--- src/rtl/cpu_usm_v2.sv ---
// Multi-cycle RV32I core (FETCH/EXEC/MEM/HALT) with separate instruction and data ports.
// Latency: 2 cycles per non-memory instruction, 3 per load/store, with zero-wait memories.
// Backpressure: imem_req/dmem_req stay high and all outputs hold steady until the ready input; ready is ignored while req is low.
module cpu_usm_v2 #(
    parameter logic [31:0] RESET_PC       = 32'h0000_0000,
    parameter bit          HALT_ON_SYSTEM = 1'b1,
    parameter int          CNT_W          = 32
) (
    input  logic             clk,
    input  logic             reset,
    output logic             imem_req,
    output logic [31:0]      imem_addr,
    input  logic             imem_ready,
    input  logic [31:0]      imem_rdata,
    output logic             dmem_req,
    output logic             dmem_we,
    output logic [3:0]       dmem_be,
    output logic [31:0]      dmem_addr,
    output logic [31:0]      dmem_wdata,
    input  logic             dmem_ready,
    input  logic [31:0]      dmem_rdata,
    output logic [31:0]      pc,
    output logic             retire,
    output logic [CNT_W-1:0] instret,
    output logic             halted,
    output logic             trap
);

    localparam logic [6:0] OPC_LUI    = 7'b0110111;
    localparam logic [6:0] OPC_AUIPC  = 7'b0010111;
    localparam logic [6:0] OPC_JAL    = 7'b1101111;
    localparam logic [6:0] OPC_JALR   = 7'b1100111;
    localparam logic [6:0] OPC_BRANCH = 7'b1100011;
    localparam logic [6:0] OPC_LOAD   = 7'b0000011;
    localparam logic [6:0] OPC_STORE  = 7'b0100011;
    localparam logic [6:0] OPC_OPIMM  = 7'b0010011;
    localparam logic [6:0] OPC_OP     = 7'b0110011;
    localparam logic [6:0] OPC_FENCE  = 7'b0001111;
    localparam logic [6:0] OPC_SYSTEM = 7'b1110011;

    typedef enum logic [1:0] {S_FETCH, S_EXEC, S_MEM, S_HALT} state_t;

    state_t      state;
    logic [31:0] ir;
    logic [31:0] regs [0:31];

    logic [6:0]  opcode;
    logic [4:0]  rd, rs1, rs2, shamt;
    logic [2:0]  f3;
    logic [6:0]  f7;
    logic [31:0] imm_i, imm_s, imm_b, imm_u, imm_j;
    logic [31:0] rs1v, rs2v, op_b, alu;
    logic [31:0] mem_addr, st_data, jalr_tgt, br_tgt, ld_lane, ld_data;
    logic [3:0]  mem_be;
    logic [31:0] next_pc, wr_data, rf_wdata;
    logic        wr_en, fault, is_mem, sys_halt, taken, br_ok, mem_misal, rf_we;

    // Requests follow the state; imem_req is also gated by reset so it drops the instant reset asserts
    assign imem_req  = reset && (state == S_FETCH);
    assign imem_addr = pc;
    assign dmem_req  = (state == S_MEM);

    // Field extraction, immediates and register reads (x0 always reads zero)
    always_comb begin
        opcode = ir[6:0];
        rd     = ir[11:7];
        f3     = ir[14:12];
        rs1    = ir[19:15];
        rs2    = ir[24:20];
        f7     = ir[31:25];
        imm_i  = {{20{ir[31]}}, ir[31:20]};
        imm_s  = {{20{ir[31]}}, ir[31:25], ir[11:7]};
        imm_b  = {{19{ir[31]}}, ir[31], ir[7], ir[30:25], ir[11:8], 1'b0};
        imm_u  = {ir[31:12], 12'h000};
        imm_j  = {{11{ir[31]}}, ir[31], ir[19:12], ir[20], ir[30:21], 1'b0};
        rs1v   = (rs1 == 5'd0) ? 32'd0 : regs[rs1];
        rs2v   = (rs2 == 5'd0) ? 32'd0 : regs[rs2];
    end

    // Integer ALU shared by OP and OP-IMM
    always_comb begin
        op_b  = (opcode == OPC_OP) ? rs2v : imm_i;
        shamt = op_b[4:0];
        case (f3)
            3'd0:    alu = (opcode == OPC_OP && f7[5]) ? rs1v - op_b : rs1v + op_b;
            3'd1:    alu = rs1v << shamt;
            3'd2:    alu = {31'd0, $signed(rs1v) < $signed(op_b)};
            3'd3:    alu = {31'd0, rs1v < op_b};
            3'd4:    alu = rs1v ^ op_b;
            3'd5:    alu = f7[5] ? 32'($signed(rs1v) >>> shamt) : rs1v >> shamt;
            3'd6:    alu = rs1v | op_b;
            default: alu = rs1v & op_b;
        endcase
    end

    // Branch condition, load/store address, lane mapping and load data extraction
    always_comb begin
        taken = 1'b0;
        br_ok = 1'b1;
        case (f3)
            3'd0:    taken = (rs1v == rs2v);
            3'd1:    taken = (rs1v != rs2v);
            3'd4:    taken = ($signed(rs1v) < $signed(rs2v));
            3'd5:    taken = ($signed(rs1v) >= $signed(rs2v));
            3'd6:    taken = (rs1v < rs2v);
            3'd7:    taken = (rs1v >= rs2v);
            default: br_ok = 1'b0;
        endcase
        br_tgt   = pc + imm_b;
        jalr_tgt = rs1v + imm_i;
        mem_addr = rs1v + ((opcode == OPC_STORE) ? imm_s : imm_i);
        case (f3[1:0])
            2'd0: begin
                mem_be    = 4'b0001 << mem_addr[1:0];
                st_data   = {4{rs2v[7:0]}};
                mem_misal = 1'b0;
            end
            2'd1: begin
                mem_be    = 4'b0011 << mem_addr[1:0];
                st_data   = {2{rs2v[15:0]}};
                mem_misal = mem_addr[0];
            end
            default: begin
                mem_be    = 4'b1111;
                st_data   = rs2v;
                mem_misal = (mem_addr[1:0] != 2'b00);
            end
        endcase
        ld_lane = dmem_rdata >> {dmem_addr[1:0], 3'b000};
        case (f3)
            3'd0:    ld_data = {{24{ld_lane[7]}}, ld_lane[7:0]};
            3'd1:    ld_data = {{16{ld_lane[15]}}, ld_lane[15:0]};
            3'd4:    ld_data = {24'd0, ld_lane[7:0]};
            3'd5:    ld_data = {16'd0, ld_lane[15:0]};
            default: ld_data = ld_lane;
        endcase
    end

    // EXEC decision: next pc, register write, memory hand-off, faults and SYSTEM halt
    always_comb begin
        next_pc  = pc + 32'd4;
        wr_en    = 1'b0;
        wr_data  = alu;
        fault    = 1'b0;
        is_mem   = 1'b0;
        sys_halt = 1'b0;
        case (opcode)
            OPC_LUI: begin
                wr_en   = 1'b1;
                wr_data = imm_u;
            end
            OPC_AUIPC: begin
                wr_en   = 1'b1;
                wr_data = pc + imm_u;
            end
            OPC_JAL: begin
                wr_en   = 1'b1;
                wr_data = pc + 32'd4;
                next_pc = pc + imm_j;
                fault   = next_pc[1];
            end
            OPC_JALR: begin
                wr_en   = 1'b1;
                wr_data = pc + 32'd4;
                next_pc = {jalr_tgt[31:1], 1'b0};
                fault   = jalr_tgt[1] || (f3 != 3'd0);
            end
            OPC_BRANCH: begin
                if (taken) next_pc = br_tgt;
                fault = !br_ok || (taken && br_tgt[1]);
            end
            OPC_LOAD: begin
                is_mem = 1'b1;
                fault  = mem_misal || (f3 == 3'd3) || (f3 == 3'd6) || (f3 == 3'd7);
            end
            OPC_STORE: begin
                is_mem = 1'b1;
                fault  = mem_misal || f3[2] || (f3 == 3'd3);
            end
            OPC_OPIMM: begin
                wr_en = 1'b1;
                if (f3 == 3'd1)      fault = (f7 != 7'h00);
                else if (f3 == 3'd5) fault = (f7 != 7'h00) && (f7 != 7'h20);
            end
            OPC_OP: begin
                wr_en = 1'b1;
                fault = !((f7 == 7'h00) || (f7 == 7'h20 && (f3 == 3'd0 || f3 == 3'd5)));
            end
            OPC_FENCE: ;
            OPC_SYSTEM: begin
                if (HALT_ON_SYSTEM) begin
                    sys_halt = 1'b1;
                    next_pc  = pc;
                end
            end
            default: fault = 1'b1;
        endcase
        if (fault) wr_en = 1'b0;
    end

    // Register-file write port: ALU/jump results in EXEC, load data when MEM completes
    always_comb begin
        rf_we    = 1'b0;
        rf_wdata = wr_data;
        if (state == S_EXEC) begin
            rf_we = wr_en && (rd != 5'd0);
        end else if (state == S_MEM) begin
            rf_we    = dmem_ready && !dmem_we && (rd != 5'd0);
            rf_wdata = ld_data;
        end
    end

    // Register file storage, intentionally not reset
    always_ff @(posedge clk) begin
        if (rf_we) regs[rd] <= rf_wdata;
    end

    // Control FSM with registered pc, retire pulse, counter and status outputs
    always_ff @(posedge clk or negedge reset) begin
        if (!reset) begin
            state      <= S_FETCH;
            pc         <= RESET_PC;
            ir         <= 32'd0;
            retire     <= 1'b0;
            instret    <= '0;
            halted     <= 1'b0;
            trap       <= 1'b0;
            dmem_we    <= 1'b0;
            dmem_be    <= 4'd0;
            dmem_addr  <= 32'd0;
            dmem_wdata <= 32'd0;
        end else begin
            retire <= 1'b0;
            case (state)
                S_FETCH: begin
                    if (imem_ready) begin
                        ir    <= imem_rdata;
                        state <= S_EXEC;
                    end
                end
                S_EXEC: begin
                    if (fault) begin
                        state  <= S_HALT;
                        halted <= 1'b1;
                        trap   <= 1'b1;
                    end else if (is_mem) begin
                        dmem_we    <= (opcode == OPC_STORE);
                        dmem_be    <= mem_be;
                        dmem_addr  <= mem_addr;
                        dmem_wdata <= st_data;
                        state      <= S_MEM;
                    end else begin
                        pc      <= next_pc;
                        retire  <= 1'b1;
                        instret <= instret + CNT_W'(1);
                        halted  <= sys_halt;
                        state   <= sys_halt ? S_HALT : S_FETCH;
                    end
                end
                S_MEM: begin
                    if (dmem_ready) begin
                        pc      <= pc + 32'd4;
                        retire  <= 1'b1;
                        instret <= instret + CNT_W'(1);
                        state   <= S_FETCH;
                    end
                end
                default: ;
            endcase
        end
    end

endmodule

--- config.mk ---
export PLATFORM = ihp-sg13g2
export DESIGN_NAME = cpu_usm_v2
export DESIGN_NICKNAME = d
export VERILOG_FILES = /design/src/rtl/cpu_usm_v2.sv
export SDC_FILE = /design/constraint.sdc
export NUM_CORES = 2
export LEC_CHECK = 0
export BUFFER_PORTS_ARGS = -buffer_cell sg13g2_buf_1
export CORE_UTILIZATION = 30
export CTS_CLUSTER_SIZE = 6
export DETAILED_ROUTE_END_ITERATION = 7
export HOLD_SLACK_MARGIN = 0.03
export MAX_ROUTING_LAYER = Metal4
export PLACE_DENSITY = 0.44
export SLEW_MARGIN = 20
export SYNTH_ARGS = -nofsm -noshare
export SYNTH_HDL_FRONTEND = slang
export SYNTH_SLANG_ARGS = --single-unit
--- constraint.sdc ---
create_clock -name clk -period 4.45 [get_ports clk]
set_input_delay 0.2225 -clock clk [delete_from_list [all_inputs] [get_ports clk]]
set_output_delay 0.2225 -clock clk [all_outputs]
set_load 0.01 [all_outputs]
== After elaboration in Yosys (flattened, before gate mapping) ==
Memory sizes are Yosys's and may differ from the RTL's.
Cells that the tools add are included.

* $add $sub $neg: 9
* Multipliers: 0
* Divide/modulo/power cells: 0
* Magnitude comparators: 6
* Equality and inequality tests: 31
* Shift operators: 6
* Mux-type cells: 49
* Bitwise logic cells: 4
* Reductions and logical operators: 44

{| class="wikitable"
|+ Operators by type and width
! kind !! number
|-
| $mux 32 || 14
|-
| $pmux 32 s4 || 2
|-
| $pmux 32 s7 || 1
|-
| $add 32x32->32 || 6
|-
| $pmux 32 s2 || 3
|-
| $lt 32x32->1 || 4
|-
| $pmux 32 s3 || 1
|-
| $ge 32x32->1 || 2
|-
| $shr 32x5->32 || 2
|-
| $add 32x1->32 const B || 1
|-
| $add 32x3->32 const B || 1
|-
| $and 32x32->32 || 1
|-
| $eq 32x32->1 || 1
|-
| $ne 32x32->1 || 1
|-
| $or 32x32->32 || 1
|-
| $shl 32x5->32 || 1
|-
| $sshr 32x5->32 || 1
|-
| $sub 32x32->32 || 1
|-
| $xor 32x32->32 || 1
|-
| $eq 7x6->1 const B || 4
|-
| $eq 7x7->1 const B || 4
|-
| $mux 1 || 16
|-
| $eq 7x5->1 const B || 2
|-
| $eq 3x3->1 const B || 4
|-
| other kinds (37) || 74
|}

* Register bits after elaboration: 170
* Bits in latches: 0
* Memory bits (writable): 1,024
* Bits in read-only memories: 0
* Bits of input ports: 68
* Output and inout bits: 170
* Logic and storage cells: 161
* Memories: 1

{| class="wikitable"
|+ Memories
! name !! words !! bits a word !! read ports !! clocked after memory_dff !! wr ports !! line !! text
|-
| regs || 32 || 32 || 2 || 0 || 1 || 45 || <nowiki>logic [31:0] regs [0:31];</nowiki>
|}

== Logic depth before layout (Yosys ltp) ==
* Depth after elaboration: 14
* Mapped depth: 34
* Depth with buffers taken out: 20

== Worst setup path after synthesis ==
OpenSTA, ideal clock, no wires.

* Kind: register -> register
* Start point: register ir[20]
* End point: register instret[31]
* Library setup time: 0.123 ns
* Data arrival time: 3.473 ns
* Data required time: 4.327 ns
* Slack: 0.854 ns
* Cell stages (with the launch flop): 32
* Buffers on the path: 13
* Cell sequence: dfrbpq_1 > buf_16 > buf_16 > buf_16 > buf_16 > buf_16 > buf_8 > buf_8 > buf_4 > mux4_1 > mux4_1 > o21ai_1 > buf_2 > xnor2_1 > nor2_1 > nand3_1 > nor4_2 > and3_1 > inv_1 > or3_1 > mux2_1 > nor3_2 > buf_8 > nor2_1 > buf_4 > a21o_1 > buf_2 > nor3_2 > and4_1 > buf_2 > nand3_1 > xnor2_1

* Word-level cells in the longest chain between the ends: 10

{| class="wikitable"
|+ RTL lines
! element !! line !! text
|-
| from (decl) || 44 || <nowiki>logic [31:0] ir;</nowiki>
|-
| from (signal assigned) || 237 || <nowiki>ir <= imem_rdata;</nowiki>
|-
| branches (longest 7 deep; another with $mem_v2 32x32) || - ||
|-
| $pmux 1 s8 * || 147 || <nowiki>case (opcode)</nowiki>
|-
| $ne 2x2->1 (no source line) * || - ||
|-
| $reduce_and 4->1 (no source line) * || - ||
|-
| to (signal assigned) || 255 || <nowiki>instret <= instret + CNT_W'(1);</nowiki>
|-
| to (signal assigned) || 264 || <nowiki>instret <= instret + CNT_W'(1);</nowiki>
|-
| to (decl) || 24 || <nowiki>output logic [CNT_W-1:0] instret,</nowiki>
|}

Every way passes the cells marked *.
A chain may end at the register's enable or synchronous reset.

== Worst setup path in the final report ==
* Start point: register ir[22]
* End point: memory regs[8][3]

* Word-level cells in the longest chain between the ends: 12

{| class="wikitable"
|+ RTL lines
! element !! line !! text
|-
| $mem_v2 32x32 or $logic_not 5->1 (tied branches) || - ||
|-
| $mux 32 || 77 || <nowiki>rs2v = (rs2 == 5'd0) ? 32'd0 : regs[rs2];</nowiki>
|-
| $ge 32x32->1, or another cell as far along || 106 || <nowiki>3'd7: taken = (rs1v >= rs2v);</nowiki>
|-
| $pmux 1 s6 || 100 || <nowiki>case (f3)</nowiki>
|-
| $logic_and 1x1->1 || 170 || <nowiki>fault = !br_ok || (taken && br_tgt[1]);</nowiki>
|-
| $logic_or 1x1->1 || 170 ||
|-
| $pmux 1 s8 || 147 ||
|-
| $mux 1 || 198 || <nowiki>if (fault) wr_en = 1'b0;</nowiki>
|-
| $logic_and 1x1->1 || 206 || <nowiki>rf_we = wr_en && (rd != 5'd0);</nowiki>
|-
| $mux 1 || 205 || <nowiki>if (state == S_EXEC) begin</nowiki>
|-
| $mux 1 || 215 || <nowiki>if (rf_we) regs[rd] <= rf_wdata;</nowiki>
|-
| $mux 1 (implied by the code) || 215 ||
|-
| to (decl) || 45 ||
|}

Parallel ways exist; a longest one is shown, timed or not.

==> results_dict.tcl <==
set metrics [dict create \
    status "complete, but fails checks" \
    violations "design-rule violations, max-fanout violations, negative setup slack" \
    io_pins 238 \
    fmax_ghz 0.205 \
    postPlaceCellArea_sq_um 170000 \
    drt_iter0_markers 6133 \
    tns_ns -37.11 \
    layout-drive-gt1-share_pct 12.7 \
    overflow 0 \
    clock_sinks 1161 \
    synth_ff_type "dfrbpq_1" \
    stdcell_area_sq_um 186000 \
    antenna_found_initial 6 \
    synth_seq_cells 1161 \
    num_vias 77900 \
    stdcell_count 11600 \
    die_w_microns 741 \
    crit_top_cell "buf_1" \
    post-dp-hpwl_microns 429000 \
    cp-startpoint "ir[22]" \
    p_leak_nw 20600 \
    wirelength_microns 525000 \
    timing.final.ws_setup_ns -0.417 \
    r2r_setup_slack_ns -0.42 \
    final_util_pct 37.5 \
    seq_power_share_pct 54.0 \
    synth_area_leaders "dfrbpq_1 38%, mux4_1 10%, mux2_1 9.6%" \
    grt_first_pass_wirelength_microns 714000 \
    synth_area_leader_cell "dfrbpq_1" \
    rows 186 \
    avgSynthCellArea_sq_um 16.7 \
    period_share_pct 109 \
    min_period_ns 4.87 \
    worstHoldEndpoint "state[1]" \
    synth_area_sq_um 150000 \
    min_from "dmem_ready" \
    firstDrtPassIters 8 \
    yosysWarnings 2 \
    powerDensity_nw_per_um2 140 \
    port_buffers 235 \
    rsz0062_at_grt "yes" \
    yosysTopAreaCellShare_pct 38.0 \
    setup_viol 354 \
    initial_core_util_pct 30.2 \
    core_area_sq_um 496000 \
    internal-power_mw 22.2 \
    grt_max_degree 17 \
    place.gp.congestion 0.718 \
    insertion_delay_ns 0.57 \
    cts_htree_levels 5 \
    critPathRequiredTime_ns 4.88 \
    synthDistinctLibCells 44 \
    syn_to_final_growth_pct 24.4 \
    fin_skew_ns 0.0952 \
    die_y_microns 741 \
    clockBufferDepth 4 \
    cp-start-kind "flop" \
    vias_per_cell 6.72 \
    hp-class "in2reg" \
    cp_max_fo 8 \
    fillers 31200 \
    slew_viol_final 0 \
    layout.nets 11700 \
    syn-instance-count 8971 \
    grt_pass1_vias 77000 \
    cts_buffers 243 \
    cap_violations 0 \
    die_area_sq_um 549000 \
    drtAntennaViolNets 0 \
    drv_fanout 1 \
    max_slew.worst_pin.slew_ns 0.815 \
    p_comb_share_pct 0.7 \
    wl_per_cell_microns 45.3 \
    cp.arrival_ns 5.30 \
    taps 0 \
    r2r-start "ir[22]" \
    netSwitchingFraction_pct 15.1 \
    dp_slack_ns -0.517 \
    route.detailed.drc 2 \
    hold_violations 0 \
    cp_slowest_cell "nand3b_1" \
    cpPeakStageDelay_ns 0.31 \
    cts_tree "done" \
    grt_use_total_pct 16.3 \
    reg2reg_to "regs[8][3]" \
    hold_path_depth 3 \
    path_class "reg2reg" \
    slew_headroom_pct 67.5 \
    power.switching_mw 3.96 \
    cts_root_buf "buf_16" \
    place_inst 11100 \
    endpoint_kind "flop" \
    irDropWorstVdd_mv 11.2 \
    clkPwrFrac_pct 45.2 \
    reg2reg_depth 41 \
    cts.clk_slew.worst_paths_ns 0.03 \
    yosysSeqAreaShare_pct 38.0 \
]
Yosys cell counts, types with 57 or more instances:
library cell,number
xor2_1,72
a221oi_1,141
buf_2,271
nor3_1,153
buf_8,129
nand2_1,1261
or2_1,70
mux4_1,402
and2_1,127
a22oi_1,186
a21oi_1,421
buf_1,633
dfrbpq_1,1161
nor2_1,648
xnor2_1,247
inv_1,156
nand2b_1,97
mux2_1,788
nand3_1,135
a21o_1,103
buf_4,116
o21ai_1,1300
nand4_1,57
power by group through the flow:
stage	Combinational [mW]	Sequential [mW]	Clock [mW]
floorplan	0.0925	14.2	0
global placement	0.156	14.2	0
CTS	0.176	14.1	11.9
global route	0.219	14.1	12.4
finish	0.189	14.1	11.8
detailed placement	0.156	14.2	0
cells in the final DEF, fill, tap and decap left out, types with 154 or more instances in the layout:
master and n:
buf_1 1469, o21ai_1 1300, nand2_1 1251, dfrbpq_1 1157, tiehi 992, mux2_1 785, nor2_1 621, buf_8 412
mux4_1 402, a21oi_1 397, buf_2 380, buf_16 345, xnor2_1 247, a22oi_1 186, buf_4 178, inv_1 154
kinds of logic after synthesis:
group / share of synthesized area (%)
AND/OR/NAND/NOR: 15.1
AO/OA/AOI/OAI: 14.2
buffers and inverters: 9.82
multiplexers: 19.8
flip-flops: 38.0
XOR/XNOR: 3.10
other: 0.00970
metal layers:
layer | part of all wire, % | GRT usage, % | wire [microns]
Metal5 | 0 | - | 0
Metal3 | 46 | 20.0 | 243000
Metal2 | 48 | 27.3 | 250000
Metal4 | 6.0 | 0.721 | 31700
final cells by class:
cell class,instances,area (sq um),share of cell area [%]
Multi-Input combinational cell,6451,78500,42.2
Sequential cell,1161,56900,30.6
Tie cell,994,7210,3.87
Clock inverter,2,12.7,0.00682
Timing Repair Buffer,2575,31500,16.9
Clock buffer,245,11100,5.97
Inverter,164,924,0.496
Antenna cell,1,5.44,0.00292
per-stage QoR:
stage,hold slack [ns],power (mW)
6_report,0.214,26.1
5_1_grt,0.0788,26.7
4_1_cts,0.0468,26.2
3_5_place_dp,0.277,14.4
3_3_place_gp,0.268,14.4
2_1_floorplan,0.270,14.3
repair_timing:
action                                  in CTS  in global routing
hold endpoints to repair                    33                  3
endpoints found under the setup margin    1066               1118
cloned                                       0                  0
resized for setup                          116                253
hold buffers                                33                  3
pin swaps                                  101                186
setup buffers                              102                103
flip-flops by register name, summed over array words and instances, names as in the netlist:
register,flops
dmem_be,4
imem_addr,31
trap,1
dmem_addr,32
retire,1
dmem_we,1
regs,992
halted,1
ir,32
state,2
instret,32
dmem_wdata,32
worst max-delay path by stage:
stage	end	slack (ns)	depth (start not counted)
after CTS	regs[26][29]	-0.04	30
final	regs[8][3]	-0.42	41
after floorplan	instret[31]	0.85	31
after global routing	regs[20][4]	-0.59	40
after global placement	regs[25][10]	-0.54	26
after detailed placement	regs[24][10]	-0.52	26
worst max-delay path: cells and delay by family, from the launching register on:
| kind | cells | cell delay [ns] |
|---|---|---|
| compound gates | 7 | 0.97 |
| simple gates | 4 | 0.49 |
| flops | 1 | 0.21 |
| buf+inv | 25 | 2.27 |
| mux | 4 | 0.65 |
| xor+xnor | 1 | 0.13 |
(Power assumes the default switching activity.)
